## config.mk

```make
export PLATFORM = ihp-sg13g2
export DESIGN_NAME = layer_output_serializer_flat
export DESIGN_NICKNAME = d
export VERILOG_FILES = /design/src/rtl/layer_output_serializer_pkg.sv /design/src/rtl/layer_output_serializer_if.sv /design/src/rtl/layer_output_serializer_collect.sv /design/src/rtl/layer_output_serializer.sv /design/src/flat_wrapper.sv
export SDC_FILE = /design/constraint.sdc
export NUM_CORES = 1
export LEC_CHECK = 0
export BUFFER_PORTS_ARGS = -buffer_cell sg13g2_buf_4
export CORE_MARGIN = 20
export CORE_UTILIZATION = 40
export DETAILED_ROUTE_END_ITERATION = 12
export HOLD_SLACK_MARGIN = 0.06
export PLACE_DENSITY = 0.66
export SYNTH_ARGS = -nofsm -noshare
export SYNTH_HDL_FRONTEND = slang
export SYNTH_SLANG_ARGS = --single-unit
```

## constraint.sdc

```tcl
create_clock -name clk -period 1.9 [get_ports clk]
set_input_delay 0.095 -clock clk [delete_from_list [all_inputs] [get_ports clk]]
set_output_delay 0.095 -clock clk [all_outputs]
set_load 0.02 [all_outputs]
```

## src/rtl/layer_output_serializer_pkg.sv

```systemverilog
// Shared definitions for the layer output serializer.
//   state_t   : FSM encoding (ST_IDLE waits for a full group, ST_SHIFT replays it)
//   idx_width : width of the lane index for a given lane count (at least 1 bit)
package mlp_pkg;

    typedef enum logic {
        ST_IDLE  = 1'b0,
        ST_SHIFT = 1'b1
    } state_t;

    function automatic int idx_width(input int nn);
        return (nn > 1) ? $clog2(nn) : 1;
    endfunction

endpackage

```

## src/rtl/layer_output_serializer_if.sv

```systemverilog
// Bus between a parallel neuron layer and the serializer, plus the serial
// output toward the next layer.
//   i_valid/i_data : per-lane result pulses, lane i at [i*dataWidth +: dataWidth]
//   i_clr_ovf      : clears the sticky overflow flag
//   o_valid/o_data : serial word stream, o_index = lane number, o_last on lane NN-1
//   busy/overflow  : status
//   fsm_state      : current FSM state, for observation only
// Handshake: valid-only, no ready. A lane result is taken on every rising edge
// where its i_valid bit is high; the receiver of o_data must take a word on
// every edge where o_valid is high.
interface layer_output_serializer_if
    import mlp_pkg::*;
#(
    parameter int NN        = 10,
    parameter int dataWidth = 16
);
    localparam int IDX_W = idx_width(NN);

    logic [NN-1:0]           i_valid;
    logic [NN*dataWidth-1:0] i_data;
    logic                    i_clr_ovf;
    logic                    o_valid;
    logic [dataWidth-1:0]    o_data;
    logic [IDX_W-1:0]        o_index;
    logic                    o_last;
    logic                    busy;
    logic                    overflow;
    state_t                  fsm_state;

    modport master (
        output i_valid, i_data, i_clr_ovf,
        input  o_valid, o_data, o_index, o_last, busy, overflow, fsm_state
    );

    modport slave (
        input  i_valid, i_data, i_clr_ovf,
        output o_valid, o_data, o_index, o_last, busy, overflow, fsm_state
    );

endinterface

```

## src/rtl/layer_output_serializer_collect.sv

```systemverilog
// Collect buffer: gathers one group of NN lane results arriving in any order.
//   lane_valid/lane_data : raw lane pulses and data
//   load                 : the group is handed to the shift buffer on this edge
//   complete             : every lane is present once this edge's lanes are counted
//   pending              : a full group is parked, waiting for the shifter
//   dup_hit / drop_hit   : a lane was overwritten / a lane was dropped while parked
//   coll_next            : buffer contents including lanes captured on this edge
module layer_output_serializer_collect #(
    parameter int NN        = 10,
    parameter int dataWidth = 16
) (
    input  logic                    clk,
    input  logic                    rst,
    input  logic [NN-1:0]           lane_valid,
    input  logic [NN*dataWidth-1:0] lane_data,
    input  logic                    load,
    output logic                    complete,
    output logic                    pending,
    output logic                    dup_hit,
    output logic                    drop_hit,
    output logic [NN*dataWidth-1:0] coll_next
);
    logic [NN-1:0]           got;
    logic [NN-1:0]           accept;
    logic [NN-1:0]           got_next;
    logic [NN*dataWidth-1:0] coll;
    logic                    pend;

    // A parked group is frozen: nothing new is accepted until it is loaded.
    assign accept   = lane_valid & {NN{~pend}};
    assign got_next = got | accept;
    assign complete = ~pend & (&got_next);
    assign dup_hit  = |(accept & got);
    assign drop_hit = pend & (|lane_valid);
    assign pending  = pend;

    always_comb begin
        coll_next = coll;
        for (int i = 0; i < NN; i++) begin
            if (accept[i]) begin
                coll_next[i*dataWidth +: dataWidth] = lane_data[i*dataWidth +: dataWidth];
            end
        end
    end

    always_ff @(posedge clk or negedge rst) begin
        if (!rst) begin
            got  <= '0;
            coll <= '0;
            pend <= 1'b0;
        end else begin
            coll <= coll_next;
            if (load) begin
                got  <= '0;
                pend <= 1'b0;
            end else if (complete) begin
                // got stays all ones so the parked group blocks new lanes.
                got  <= '1;
                pend <= 1'b1;
            end else begin
                got  <= got_next;
            end
        end
    end

endmodule

```

## src/rtl/layer_output_serializer.sv

```systemverilog
// Layer output serializer: turns a group of NN parallel neuron results into a
// serial word stream, one word per cycle, lane 0 first.
//   clk, rst : rising-edge clock, asynchronous active-low reset
//   bus      : lane inputs, serial output and status (slave side)
// A second group can complete while the first is shifting; it is loaded on
// the last beat so consecutive streams have no bubble.
module layer_output_serializer
    import mlp_pkg::*;
#(
    parameter int NN        = 10,
    parameter int dataWidth = 16
) (
    input  logic                     clk,
    input  logic                     rst,
    layer_output_serializer_if.slave bus
);
    localparam int IDX_W = idx_width(NN);
    localparam logic [IDX_W-1:0] LAST_IDX = IDX_W'(NN - 1);

    state_t                  state;
    state_t                  state_next;
    logic [IDX_W-1:0]        idx;
    logic [NN*dataWidth-1:0] sbuf;
    logic                    ovf;
    logic                    load;
    logic                    complete;
    logic                    pending;
    logic                    dup_hit;
    logic                    drop_hit;
    logic [NN*dataWidth-1:0] coll_next;

    layer_output_serializer_collect #(
        .NN        (NN),
        .dataWidth (dataWidth)
    ) u_collect (
        .clk        (clk),
        .rst        (rst),
        .lane_valid (bus.i_valid),
        .lane_data  (bus.i_data),
        .load       (load),
        .complete   (complete),
        .pending    (pending),
        .dup_hit    (dup_hit),
        .drop_hit   (drop_hit),
        .coll_next  (coll_next)
    );

    // State register plus the datapath registers it steers.
    always_ff @(posedge clk or negedge rst) begin
        if (!rst) begin
            state <= ST_IDLE;
            idx   <= '0;
            sbuf  <= '0;
            ovf   <= 1'b0;
        end else begin
            state <= state_next;
            if (load) begin
                // coll_next already holds lanes arriving on this same edge.
                sbuf <= coll_next;
                idx  <= '0;
            end else if (state_next == ST_IDLE) begin
                idx  <= '0;
            end else begin
                idx  <= idx + 1'b1;
            end
            // A new loss on the same edge as a clear keeps the flag set.
            if (dup_hit || drop_hit) begin
                ovf <= 1'b1;
            end else if (bus.i_clr_ovf) begin
                ovf <= 1'b0;
            end
        end
    end

    // Next state and the load decision.
    always_comb begin
        state_next = state;
        load       = 1'b0;
        case (state)
            ST_IDLE: begin
                if (complete) begin
                    load       = 1'b1;
                    state_next = ST_SHIFT;
                end
            end
            ST_SHIFT: begin
                if (idx == LAST_IDX) begin
                    if (pending || complete) begin
                        load = 1'b1;
                    end else begin
                        state_next = ST_IDLE;
                    end
                end
            end
            default: state_next = ST_IDLE;
        endcase
    end

    // Outputs are decoded from registers only.
    always_comb begin
        bus.o_valid   = (state == ST_SHIFT);
        bus.o_data    = '0;
        bus.o_index   = '0;
        bus.o_last    = 1'b0;
        if (state == ST_SHIFT) begin
            bus.o_data  = sbuf[idx*dataWidth +: dataWidth];
            bus.o_index = idx;
            bus.o_last  = (idx == LAST_IDX);
        end
        bus.busy      = (state == ST_SHIFT) | pending;
        bus.overflow  = ovf;
        bus.fsm_state = state;
    end

endmodule

```

## src/flat_wrapper.sv

```systemverilog
// flat-port wrapper written by rule: the top's interface ports become plain ports
module layer_output_serializer_flat import mlp_pkg::*;
#(
    parameter int NN        = 10,
    parameter int dataWidth = 16
)
  (clk, rst, bus_i_valid, bus_i_data, bus_i_clr_ovf, bus_o_valid, bus_o_data, bus_o_index, bus_o_last, bus_busy, bus_overflow, bus_fsm_state);
  layer_output_serializer_if #(.NN(NN), .dataWidth(dataWidth)) bus_i ();
  input  logic clk;
  input  logic rst;
  input wire logic [$bits(bus_i.i_valid)-1:0] bus_i_valid;
  input wire logic [$bits(bus_i.i_data)-1:0] bus_i_data;
  input wire logic [$bits(bus_i.i_clr_ovf)-1:0] bus_i_clr_ovf;
  output wire logic [$bits(bus_i.o_valid)-1:0] bus_o_valid;
  output wire logic [$bits(bus_i.o_data)-1:0] bus_o_data;
  output wire logic [$bits(bus_i.o_index)-1:0] bus_o_index;
  output wire logic [$bits(bus_i.o_last)-1:0] bus_o_last;
  output wire logic [$bits(bus_i.busy)-1:0] bus_busy;
  output wire logic [$bits(bus_i.overflow)-1:0] bus_overflow;
  output wire logic [$bits(bus_i.fsm_state)-1:0] bus_fsm_state;
  assign bus_i.i_valid = bus_i_valid;
  assign bus_i.i_data = bus_i_data;
  assign bus_i.i_clr_ovf = bus_i_clr_ovf;
  assign bus_o_valid = bus_i.o_valid;
  assign bus_o_data = bus_i.o_data;
  assign bus_o_index = bus_i.o_index;
  assign bus_o_last = bus_i.o_last;
  assign bus_busy = bus_i.busy;
  assign bus_overflow = bus_i.overflow;
  assign bus_fsm_state = bus_i.fsm_state;
  layer_output_serializer #(.NN(NN), .dataWidth(dataWidth)) u_core (.clk(clk), .rst(rst), .bus(bus_i));
endmodule
```

# Yosys cells after proc, flatten, opt, wreduce, memory -nomap -nowiden
# Index checks and enable logic that the tools add are counted.
op_classes:
  mux: 27
  add_sub_neg: 1
  eq_ne: 1
  n_reduce_logical: 7
  shifts: 1
  bitwise_logic: 8
ops:
  columns: ["op", "count"]
  rows:
  - ["$mux 16", 11]
  - ["$shiftx 160x9->16", 1]
  - ["$and 10x10->10", 2]
  - ["$mux 10", 2]
  - ["$reduce_or 10->1", 2]
  - ["$mux 4", 3]
  - ["$or 10x10->10", 1]
  - ["$reduce_and 10->1", 1]
  - ["$mux 1", 9]
  - ["$add 4x1->4 const B", 1]
  - ["$eq 4x4->1 const B", 1]
  - ["$pmux 1 s2", 2]
  - ["$reduce_bool 2->1", 2]
  - ["$and 1x1->1", 2]
  - ["$logic_or 1x1->1", 2]
  - ["$not 1->1", 2]
  - ["$or 1x1->1", 1]
word_totals:
  input_bits: 173
  ff_bits: 337
  output_inout_bits: 25

# Longest topological paths before layout
# Gate-level depths: netlist (run 1).
logic_depth:
  ltp_word: 11
  ltp_mapped: 9
  depth_no_buf: 5

# Cells and area by module
# Synthesis (run 1) repeated with hierarchy kept, for this count alone.
unflattened:
  cells_unflattened: 981
  area_unflattened_um2: 27059.7
by_module_without_submodules:
  columns: ["mod", "cells_each", "area_per_inst_um2", "n_inst", "seq_area_each_um2"]
  rows:
  - ["layer_output_serializer", 570, 14509.7, 1, 8132.1]
  - ["layer_output_serializer_collect", 411, 12550.0, 1, 8377.1]

# Worst setup path after synthesis (run 1)
# OpenSTA, ideal clock, no wires.
synth_timing:
  path_type: "reg2reg"
  startpoint: "register u_core.state, in the netlist u_core.bus.fsm_state"
  endpoint: "register u_core.sbuf[0]"
  stages_incl_launch_ff: 10
  path_buffers: 4
  setup_ns: 0.122
  t_required_ns: 1.778
  setup_slack_ns: 0.506
  period_less_slack_ns: 1.394
  arrival_time_ns: 1.272
  path_cell_list: "dfrbpq_1 -> buf_4 -> inv_2 -> nor2_1 -> nand3_1 -> o21ai_1 -> buf_8 -> buf_16 -> buf_16 -> mux2_1"
synth_between:
  elab_chain_cells: 2
synth_rtl:
  columns: ["element", "line_no", "text"]
  rows:
  - ["from (decl)", "layer_output_serializer.sv:20", "state_t state;"]
  - ["from (signal assigned)", "layer_output_serializer.sv:56", "state <= state_next;"]
  - ["$not 1->1", "layer_output_serializer.sv:79", "case (state)"]
  - ["$pmux 1 s2 (*)", "layer_output_serializer.sv:79", null]
  - ["to (signal assigned)", "layer_output_serializer.sv:59", "sbuf <= coll_next;"]
  - ["to (decl)", "layer_output_serializer.sv:23", "logic [NN*dataWidth-1:0] sbuf;"]
# Every way passes the cells marked *; elsewhere a longest branch is shown, timed or not.
# A chain may end at the register's enable or synchronous reset.

# Final worst setup path (run 1)
layout_timing:
  startpoint: "register u_core.idx[1]"
  endpoint: "output port bus_o_data[13]"
layout_between:
  elab_chain_cells: 2
layout_rtl:
  columns: ["element", "line_no", "text"]
  rows:
  - ["from (decl)", "layer_output_serializer.sv:22", "logic [IDX_W-1:0] idx;"]
  - ["from (signal assigned)", "layer_output_serializer.sv:64", "idx <= idx + 1'b1;"]
  - ["$shiftx 160x9->16", "layer_output_serializer.sv:106", "bus.o_data = sbuf[idx*dataWidth +: dataWidth];"]
  - ["$mux 16", "layer_output_serializer.sv:105", "if (state == ST_SHIFT) begin"]
  - ["to (decl)", "flat_wrapper.sv:15", "output wire logic [$bits(bus_i.o_data)-1:0] bus_o_data;"]
# No other way between the ends.

==> results_dict.tcl, run 1 <==
set metrics [dict create \
    r2r_start "u_core.u_collect.got[9]$_DFF_PN0_" \
    status "completed" \
    multi_input_area_mm2 0.00918 \
    ioPinCount 198 \
    diodes 0 \
    htreeDepth 3 \
    p_seq_frac 0.524 \
    powerDensity_mw_per_mm2 851 \
    crit_path_start "u_core.idx[1]$_DFF_PN0_" \
    regToRegSetupSlack_ns 0.18 \
    grt_max_degree 9 \
    ir_drop_uv 8120 \
    worstMarginPinSlew_ns 0.534 \
    cts_buffer_depth 3 \
    p_clk_frac 0.205 \
    tap_cells 0 \
    required_ns 1.80 \
    area_delta_synth_final_pct 31.1 \
    path_class "register to output port" \
    grtUsagemetal3 0.146 \
    syn_area_mm2 0.0268 \
    period_needed_ns 1.75 \
    nFillCells 3198 \
    core_mm2 0.0655 \
    fin_crit_sh 0.921 \
    antenna_found_initial 0 \
    dp.final_hpwl_um 43600 \
    ys_ff_latch 337 \
    drc_errors 0 \
    setup_viol 0 \
    io_buffers 197 \
    wl_per_cell_um 37.4 \
    clock-sinks 337 \
    internal_power_mw 23.2 \
    dr.pass1.iters 4 \
    yosysTopAreaCell "dfrbpq_1" \
    drt_iter0_drc 364 \
    ys_types 31 \
    grt_util_metal4 0.00110 \
    arrival_ns 1.65 \
    place.gp.congestion 0.528 \
    fin_nets 1681 \
    comb_power_share 0.271 \
    p_sw_mw 6.68 \
    ant_nets 0 \
    grt_use_metal2 0.183 \
    maxCapViolCount 0 \
    syn_avg_cell_area_um2 27.1 \
    drt_wl_total_um 56500 \
    synthFlopType "dfrbpq_1" \
    first_global_vias 10700 \
    cp_max_fo 8 \
    drv_fanout 0 \
    fin_worst_skew_ns 0.00981 \
    grt-ovfl-total 0 \
    gr-usage-all-layers 0.0817 \
    grt_setup_unrepaired "false" \
    power_mw 29.9 \
    yosysWarningCount 1 \
    place_area_mm2 0.0301 \
    cts_buffers 52 \
    tns_ns 0 \
    p_leak_nw 2260 \
    insertion_delay_ns 0.32 \
    cp-start-kind "register" \
    reg2reg_depth 8 \
    hold_violations 0 \
    die_y_um 299 \
    vias 9426 \
    reg2reg_to "u_core.sbuf[67]$_DFFE_PN0P_" \
    hold_path.class "input pin to async pin" \
    synth_top_area_frac 0.615 \
    syn_inst 991 \
    syn-num-nets 1164 \
    die_x_um 299 \
    die-area_mm2 0.0894 \
    maxSlewViolCount 0 \
    drive_gt1_frac 0.204 \
    relSlewSlack 0.787 \
    fmax_mhz 571 \
    viasPerCell 6.23 \
    synth_area_leaders "dfrbpq_1 62%, mux2_1 22%, mux4_1 4.5%" \
    grt_pass1_wl_um 82700 \
    ys_seq_area_frac 0.615 \
    sw_frac_of_total 0.223 \
    start_util 0.410 \
    stdcell_area_mm2 0.0352 \
    regArea_mm2 0.0165 \
    row_count 67 \
    end_kind "output port" \
    cts.clk_slew.worst_paths_ns 0.03 \
    cts_tree "done" \
    grt_busiest_layer "Metal2" \
    cts-root-buf "buf_8" \
]
[cells in the final DEF, fill, tap and decap left out, types with 2 or more instances in the layout]
cell type | netlist | routed
and2_1 | 19 | 19
nand3_1 | 3 | 3
nor2_1 | 37 | 37
inv_2 | 2 | 3
o21ai_1 | 21 | 21
buf_8 | 9 | 21
inv_1 | 2 | 2
nor4_1 | 2 | 2
buf_1 | 20 | 129
buf_16 | 11 | 49
a22oi_1 | 6 | 6
dfrbpq_2 | 0 | 2
mux2_1 | 320 | 320
nand3b_1 | 16 | 16
nand2_1 | 4 | 4
xnor2_1 | 2 | 2
buf_4 | 3 | 202
nor2b_1 | 10 | 10
mux4_1 | 32 | 32
a21oi_1 | 82 | 82
nor3_1 | 2 | 2
nor4_2 | 2 | 2
nand2b_1 | 18 | 18
dlygate4sd3_1 | 0 | 160
buf_2 | 24 | 27
dfrbpq_1 | 337 | 335
[how the worst max path moves through the flow]
stage                     slack, ns                          end  cells past startpoint
after detailed placement       0.20  u_core.sbuf[67]$_DFFE_PN0P_                      8
after global routing          0.005               bus_o_data[13]                      8
after CTS                      0.04               bus_o_data[15]                      6
after global placement         0.27  u_core.sbuf[67]$_DFFE_PN0P_                      8
after floorplan                0.51   u_core.sbuf[0]$_DFFE_PN0P_                      9
final                          0.15               bus_o_data[13]                      8
[cell type report]
type	instances	area share
Clock buffer	58	0.0692
Clock inverter	1	0.000155
Inverter	4	0.000774
Sequential cell	337	0.470
Multi-Input combinational cell	583	0.261
Timing Repair Buffer	530	0.199
[critical path, cell delays in order (launching register included)]
cell and delay, ns:
dfrbpq_2 0.25, buf_2 0.16, buf_1 0.12, buf_1 0.16
a21oi_1 0.11, mux4_1 0.20, nand3b_1 0.13, o21ai_1 0.07
buf_4 0.14
[power groups by stage]
stage               Sequential, mW  Combinational [mW]  Clock [mW]
global placement              15.7                7.84           0
CTS                           15.7                8.20        6.16
detailed placement            15.7                7.92           0
global route                  15.9                8.80        6.41
floorplan                     15.2                5.78           0
finish                        15.7                8.11        6.14
[per-stage QoR]
step / utilization / hold WS [ns] / worst slack, ns / cells
floorplan: - / 0.192 / 0.506 / 991
global placement: 0.459 / 0.305 / 0.270 / 1293
detailed placement: 0.459 / 0.308 / 0.197 / 1294
global route: 0.537 / 0.0996 / 0.00460 / 1513
finish: 0.537 / 0.120 / 0.150 / 1513
CTS: 0.537 / 0.0865 / 0.0441 / 1513
[Yosys cell counts, types with 2 or more instances]
master    number
nor3_1         2
nor4_2         2
inv_2          2
nor4_1         2
inv_1          2
a22oi_1        6
buf_1         20
nand2b_1      18
and2_1        19
xnor2_1        2
nor2b_1       10
nand3b_1      16
buf_4          3
dfrbpq_1     337
mux4_1        32
nand3_1        3
nor2_1        37
a21oi_1       82
buf_2         24
buf_8          9
o21ai_1       21
nand2_1        4
mux2_1       320
buf_16        11
[kinds of logic (layout without fill, tap and decap cells)]
group | count (synthesis) | in the layout | synth area share
AND/OR/NAND/NOR | 118 | 118 | 0.0410
XOR/XNOR | 2 | 2 | 0.00108
flip-flops | 337 | 337 | 0.615
multiplexers | 352 | 352 | 0.262
AO/OA/AOI/OAI | 111 | 111 | 0.0383
buffers and inverters | 71 | 593 | 0.0426
[per-layer routing]
| metal | share of wire | vias up | wire [µm] |
|---|---|---|---|
| Metal1 | - | 4922 | - |
| Metal2 | 0.49 | 4409 | 27700 |
| Metal3 | 0.50 | 95 | 28100 |
| Metal4 | 0.013 | 0 | 758 |
| Metal5 | 0 | - | 0 |
[state kept, by name, indices dropped and copies added (netlist names)]
register                  count
u_core.bus.fsm_state          1
u_core.bus.overflow           1
u_core.idx                    4
u_core.sbuf                 160
u_core.u_collect.coll       160
u_core.u_collect.got         10
u_core.u_collect.pending      1
[repair_timing]
item / CTS / global route
endpoints found under the setup margin: 6 / 14
hold buffers: 160 / 0
setup buffers: 0 / 0
resized for setup: 4 / 6
hold endpoints to repair: 179 / 0
(Power assumes the default switching activity.)
==> run 2: changes to the inputs <==
--- a/config.mk
+++ b/config.mk
@@ -5,12 +5,13 @@
 export SDC_FILE = /design/constraint.sdc
 export NUM_CORES = 1
 export LEC_CHECK = 0
-export BUFFER_PORTS_ARGS = -buffer_cell sg13g2_buf_4
+export CAP_MARGIN = 10
 export CORE_MARGIN = 20
 export CORE_UTILIZATION = 40
 export DETAILED_ROUTE_END_ITERATION = 12
+export DONT_BUFFER_PORTS = 1
 export HOLD_SLACK_MARGIN = 0.06
-export PLACE_DENSITY = 0.66
+export PLACE_DENSITY = 0.63
 export SYNTH_ARGS = -nofsm -noshare
 export SYNTH_HDL_FRONTEND = slang
 export SYNTH_SLANG_ARGS = --single-unit
==> results_dict.tcl, run 2 (synthesis gave the netlist of run 1 again) <==
set metrics [dict create \
    status "finished, violations left" \
    failed_checks "hold timing" \
    worstMarginPinSlew_ns 0.932 \
    tns_ns 0 \
    fmax_mhz 585 \
    drive_gt1_frac 0.0950 \
    row_count 67 \
    core_mm2 0.0655 \
    io_buffers 0 \
    hold_path.class "input pin to async pin" \
    p_sw_mw 6.61 \
    path_class "register to output port" \
    grt_setup_unrepaired "false" \
    dp.final_hpwl_um 39200 \
    cts-root-buf "buf_8" \
    grt_max_degree 338 \
    insertion_delay_ns 0.32 \
    cts_buffer_depth 3 \
    drv_fanout 0 \
    p_leak_nw 2370 \
    drt_wl_total_um 54200 \
    maxSlewViolCount 0 \
    tap_cells 0 \
    cp-start-kind "register" \
    fin_crit_sh 0.900 \
    antenna_found_initial 1 \
    grt_pass1_wl_um 78700 \
    ioPinCount 198 \
    cp_max_fo 8 \
    maxCapViolCount 0 \
    wl_per_cell_um 42.4 \
    fin_worst_skew_ns 0.00932 \
    arrival_ns 1.62 \
    end_kind "output port" \
    first_global_vias 9738 \
    setup_viol 0 \
    fin_nets 1442 \
    stdcell_area_mm2 0.0322 \
    internal_power_mw 23.2 \
    viasPerCell 6.86 \
    die_x_um 299 \
    die_y_um 299 \
    relSlewSlack 0.628 \
    hold_violations 11 \
    cts_tree "done" \
    area_delta_synth_final_pct 20.1 \
    reg.largest.list "u_core.sbuf: 160 flops, u_core.u_collect.coll: 160 flops, u_core.u_collect.got: 10 flops" \
    required_ns 1.80 \
    sw_frac_of_total 0.222 \
    dr_wl_metal3_um 27300 \
    start_util 0.410 \
    most-common-layout-cells "335 x dfrbpq_1, 320 x mux2_1, 171 x dlygate4sd3_1" \
    metal2_length_um 26300 \
    nFillCells 3421 \
    hold_ws_ns -0.0487 \
    gr-usage-all-layers 0.0787 \
    period_needed_ns 1.71 \
    htreeDepth 3 \
    vias 8767 \
    ir_drop_uv 11800 \
    place.gp.congestion 0.518 \
    p_clk_frac 0.207 \
    powerDensity_mw_per_mm2 925 \
    die-area_mm2 0.0894 \
    p_seq_frac 0.525 \
    drt_iter0_drc 421 \
    grt-ovfl-total 0 \
    regToRegSetupSlack_ns 0.24 \
    dr_wl_metal4_um 480 \
    clock-sinks 337 \
    drc_errors 0 \
    ant_nets 0 \
    comb_power_share 0.268 \
    cts.clk_slew.worst_paths_ns 0.03 \
    final_common_cell "dfrbpq_1" \
    dr.pass1.iters 4 \
    cts_buffers 52 \
    place_area_mm2 0.0269 \
]
## run 2: per-stage QoR
step,setup WS (ns),utilization,hold slack [ns],cells,power (mW)
finish,0.190,0.492,-0.0487,1278,29.8
global route,0.0113,0.491,0.0609,1274,31.1
CTS,0.0224,0.491,0.0635,1274,30.0
detailed placement,0.228,0.411,0.244,1044,23.5
global placement,0.304,0.411,0.243,1043,23.4
floorplan,0.506,-,0.192,991,21.0
## run 2: repair_timing
item | in CTS | in global routing
gates resized for setup | 8 | 8
hold buffers | 171 | 0
setup endpoints to repair | 7 | 10
endpoints found under the hold margin | 321 | 0
setup buffers | 0 | 0
## run 2: worst max-delay path: stages, from the launching register on
cell and delay, ns:
dfrbpq_2 0.26, buf_2 0.16, buf_1 0.17, a21oi_1 0.10, mux4_1 0.20, nand3b_1 0.18
o21ai_1 0.11, buf_8 0.12
## run 2: cell type report
| class | instances | area (µm²) | area share |
|---|---|---|---|
| flip-flops and latches | 337 | 16500 | 0.513 |
| repair buffers | 291 | 4030 | 0.125 |
| clock inverters | 1 | 5.44 | 0.000169 |
| diodes | 4 | 21.8 | 0.000676 |
| clock buffers | 58 | 2430 | 0.0756 |
| multi-input cells | 583 | 9180 | 0.285 |
| inverters | 4 | 27.2 | 0.000845 |
## run 2: power groups by stage
stage	clock (mW)	sequential, mW	combinational (mW)
2_1_floorplan	0	15.2	5.78
3_3_place_gp	0	15.7	7.71
3_5_place_dp	0	15.7	7.78
4_1_cts	6.22	15.7	8.09
5_1_grt	6.48	15.9	8.69
6_report	6.18	15.6	7.97
## run 2: per-layer routing
layer,vias to the layer above,part of all wire,GRT usage
Metal5,-,0.00011,0
Metal4,2,0.0089,0.000144
Metal3,96,0.50,0.141
Metal2,4225,0.49,0.176
Metal1,4444,-,-
## run 2: final timing paths
check	cells past startpoint	startpoint	to
worst min-delay path	0	rst	u_core.u_collect.coll[90]$_DFF_PN0_
worst max register to register	9	u_core.u_collect.got[4]$_DFF_PN0_	u_core.sbuf[138]$_DFFE_PN0P_
max in group asynchronous	0	rst	u_core.u_collect.coll[78]$_DFF_PN0_
min in group clk	3	bus_i_valid[3]	u_core.bus.overflow$_DFFE_PN0P_
worst min register to register	1	u_core.sbuf[78]$_DFFE_PN0P_	u_core.sbuf[78]$_DFFE_PN0P_
worst max-delay path	7	u_core.idx[1]$_DFF_PN0_	bus_o_data[3]
==> run 3: changes to the inputs <==
--- a/config.mk
+++ b/config.mk
@@ -10,6 +10,7 @@
 export CORE_UTILIZATION = 40
 export DETAILED_ROUTE_END_ITERATION = 12
 export DONT_BUFFER_PORTS = 1
+export GPL_TIMING_DRIVEN = 0
 export HOLD_SLACK_MARGIN = 0.06
 export PLACE_DENSITY = 0.63
 export SYNTH_ARGS = -nofsm -noshare
==> results_dict.tcl, run 3 (synthesis gave the netlist of run 1 again) <==
set metrics [dict create \
    arrival_ns 1.75 \
    worstMarginPinSlew_ns 0.778 \
    grt_use_metal2 0.207 \
    period_needed_ns 1.84 \
    diodes 0 \
    failed_checks "hold timing" \
    grt_max_degree 338 \
    vias 9258 \
    crit_chain "buf_16 > buf_4 > inv_1 > buf_1 > buf_4 > mux4_1 > nand3b_1 > o21ai_1" \
    grtUsagemetal3 0.155 \
    row_count 67 \
    drv_fanout 0 \
    start_util 0.410 \
    tap_cells 0 \
    path_class "register to output port" \
    status "finished, violations left" \
    reg2reg_to "u_core.sbuf[118]$_DFFE_PN0P_" \
    insertion_delay_ns 0.32 \
    cts_buffers 52 \
    relSlewSlack 0.690 \
    ir_drop_uv 13300 \
    maxSlewViolCount 0 \
    power_mw 30.2 \
    most-common-layout-cells "334 x dfrbpq_1, 320 x mux2_1, 171 x dlygate4sd3_1" \
    hold_path.class "input pin to async pin" \
    cts-root-buf "buf_8" \
    drt_wl_total_um 62100 \
    hold_ws_ns -0.0521 \
    drive_gt1_frac 0.122 \
    setup_viol 0 \
    drc_errors 0 \
    dr.pass1.iters 4 \
    area_delta_synth_final_pct 22.6 \
    cp-start-kind "register" \
    p_leak_nw 2370 \
    cts.clk_slew.worst_paths_ns 0.03 \
    htreeDepth 3 \
    ant_nets 0 \
    final_common_cell "dfrbpq_1" \
    fin_nets 1451 \
    fin_worst_skew_ns 0.00653 \
    dr_wl_metal3_um 30200 \
    powerDensity_mw_per_mm2 917 \
    io_buffers 0 \
    first_global_vias 10000 \
    cp_common_cell "buf_4" \
    critPathMaxStageDelay_ns 0.26 \
    die_y_um 299 \
    die-area_mm2 0.0894 \
    fin_crit_sh 0.971 \
    tns_ns 0 \
    maxCapViolCount 0 \
    cts_tree "done" \
    clock-sinks 337 \
    place.gp.congestion 0.523 \
    cts_buffer_depth 3 \
    grt_util_metal4 0 \
    stdcell_area_mm2 0.0329 \
    cp_max_fo 8 \
    viasPerCell 7.22 \
    end_kind "output port" \
    fmax_mhz 542 \
    dr_wl_metal4_um 1760 \
    drt_iter0_drc 516 \
    metal2_length_um 30100 \
    regToRegSetupSlack_ns 0.07 \
    reg.largest.list "u_core.sbuf: 160 flops, u_core.u_collect.coll: 160 flops, u_core.u_collect.got: 10 flops" \
    required_ns 1.80 \
    reg2reg_depth 12 \
    antenna_found_initial 2 \
    grt-ovfl-total 0 \
    crit_path_top_delay_cell "nand3b_1" \
    r2r_start "u_core.bus.fsm_state$_DFF_PN0_" \
    ioPinCount 198 \
    grt_busiest_layer "Metal2" \
    grt_pass1_wl_um 86900 \
    gr-usage-all-layers 0.0893 \
    dp.final_hpwl_um 45900 \
    core_mm2 0.0655 \
    wl_per_cell_um 48.4 \
    die_x_um 299 \
    place_area_mm2 0.0272 \
    hold_violations 11 \
    final_util 0.502 \
]
run 3: how the worst max path moves through the flow:
stage	startpoint	end	slack, ns	depth (start not counted)
6_report	u_core.idx[2]$_DFF_PN0_	bus_o_data[7]	0.06	8
5_1_grt	u_core.idx[2]$_DFF_PN0_	bus_o_data[6]	-0.002	7
4_1_cts	u_core.idx[0]$_DFF_PN0_	bus_o_data[0]	0.01	10
3_5_place_dp	u_core.bus.fsm_state$_DFF_PN0_	u_core.sbuf[131]$_DFFE_PN0P_	-0.93	12
3_3_place_gp	u_core.bus.fsm_state$_DFF_PN0_	bus_o_data[8]	-0.004	6
2_1_floorplan	u_core.bus.fsm_state$_DFF_PN0_	u_core.sbuf[0]$_DFFE_PN0P_	0.51	9
run 3: routing by layer:
metal   vias up  part of all wire
Metal5        -           0.00055
Metal4        5             0.028
Metal3      217              0.49
Metal2     4571              0.48
Metal1     4465                 -
run 3: worst max-delay path: cells and delay by family, from the launching register on:
kind                   cells  cell delay, ns
buffers and inverters      5            0.60
AOI/OAI and AO/OA          1            0.22
muxes                      1            0.14
DFF                        1            0.20
and+or+nand+nor            1            0.26
run 3: metrics by stage:
step | cells | setup slack, ns
floorplan | 991 | 0.506
global placement | 991 | -0.00356
detailed placement | 1048 | -0.930
CTS | 1279 | 0.0119
global route | 1283 | -0.00227
finish | 1283 | 0.0560
run 3: cell type report:
cell class              instances  area, µm²
plain buffers                  65       1160
clock buffers                  58       2430
clock inverters                 1       5.44
fillers                      3311      32600
inverters                       4       25.4
multi-input cells             583       9190
flip-flops and latches        337      16500
repair buffers                235       3560
run 3: where the power goes:
part / internal, mW / switching, mW
sequential: 14.5 / 1.30
combinational: 4.59 / 3.61
clock: 4.07 / 2.11
total: 23.1 / 7.02
run 3: repair_timing:
action | 4_1_cts | 5_1_grt
setup buffers | 2 | 5
setup endpoints to repair | 173 | 125
hold endpoints to repair | 323 | 0
hold buffers | 171 | 0
pin swaps | 7 | 7
resized for setup | 60 | 24
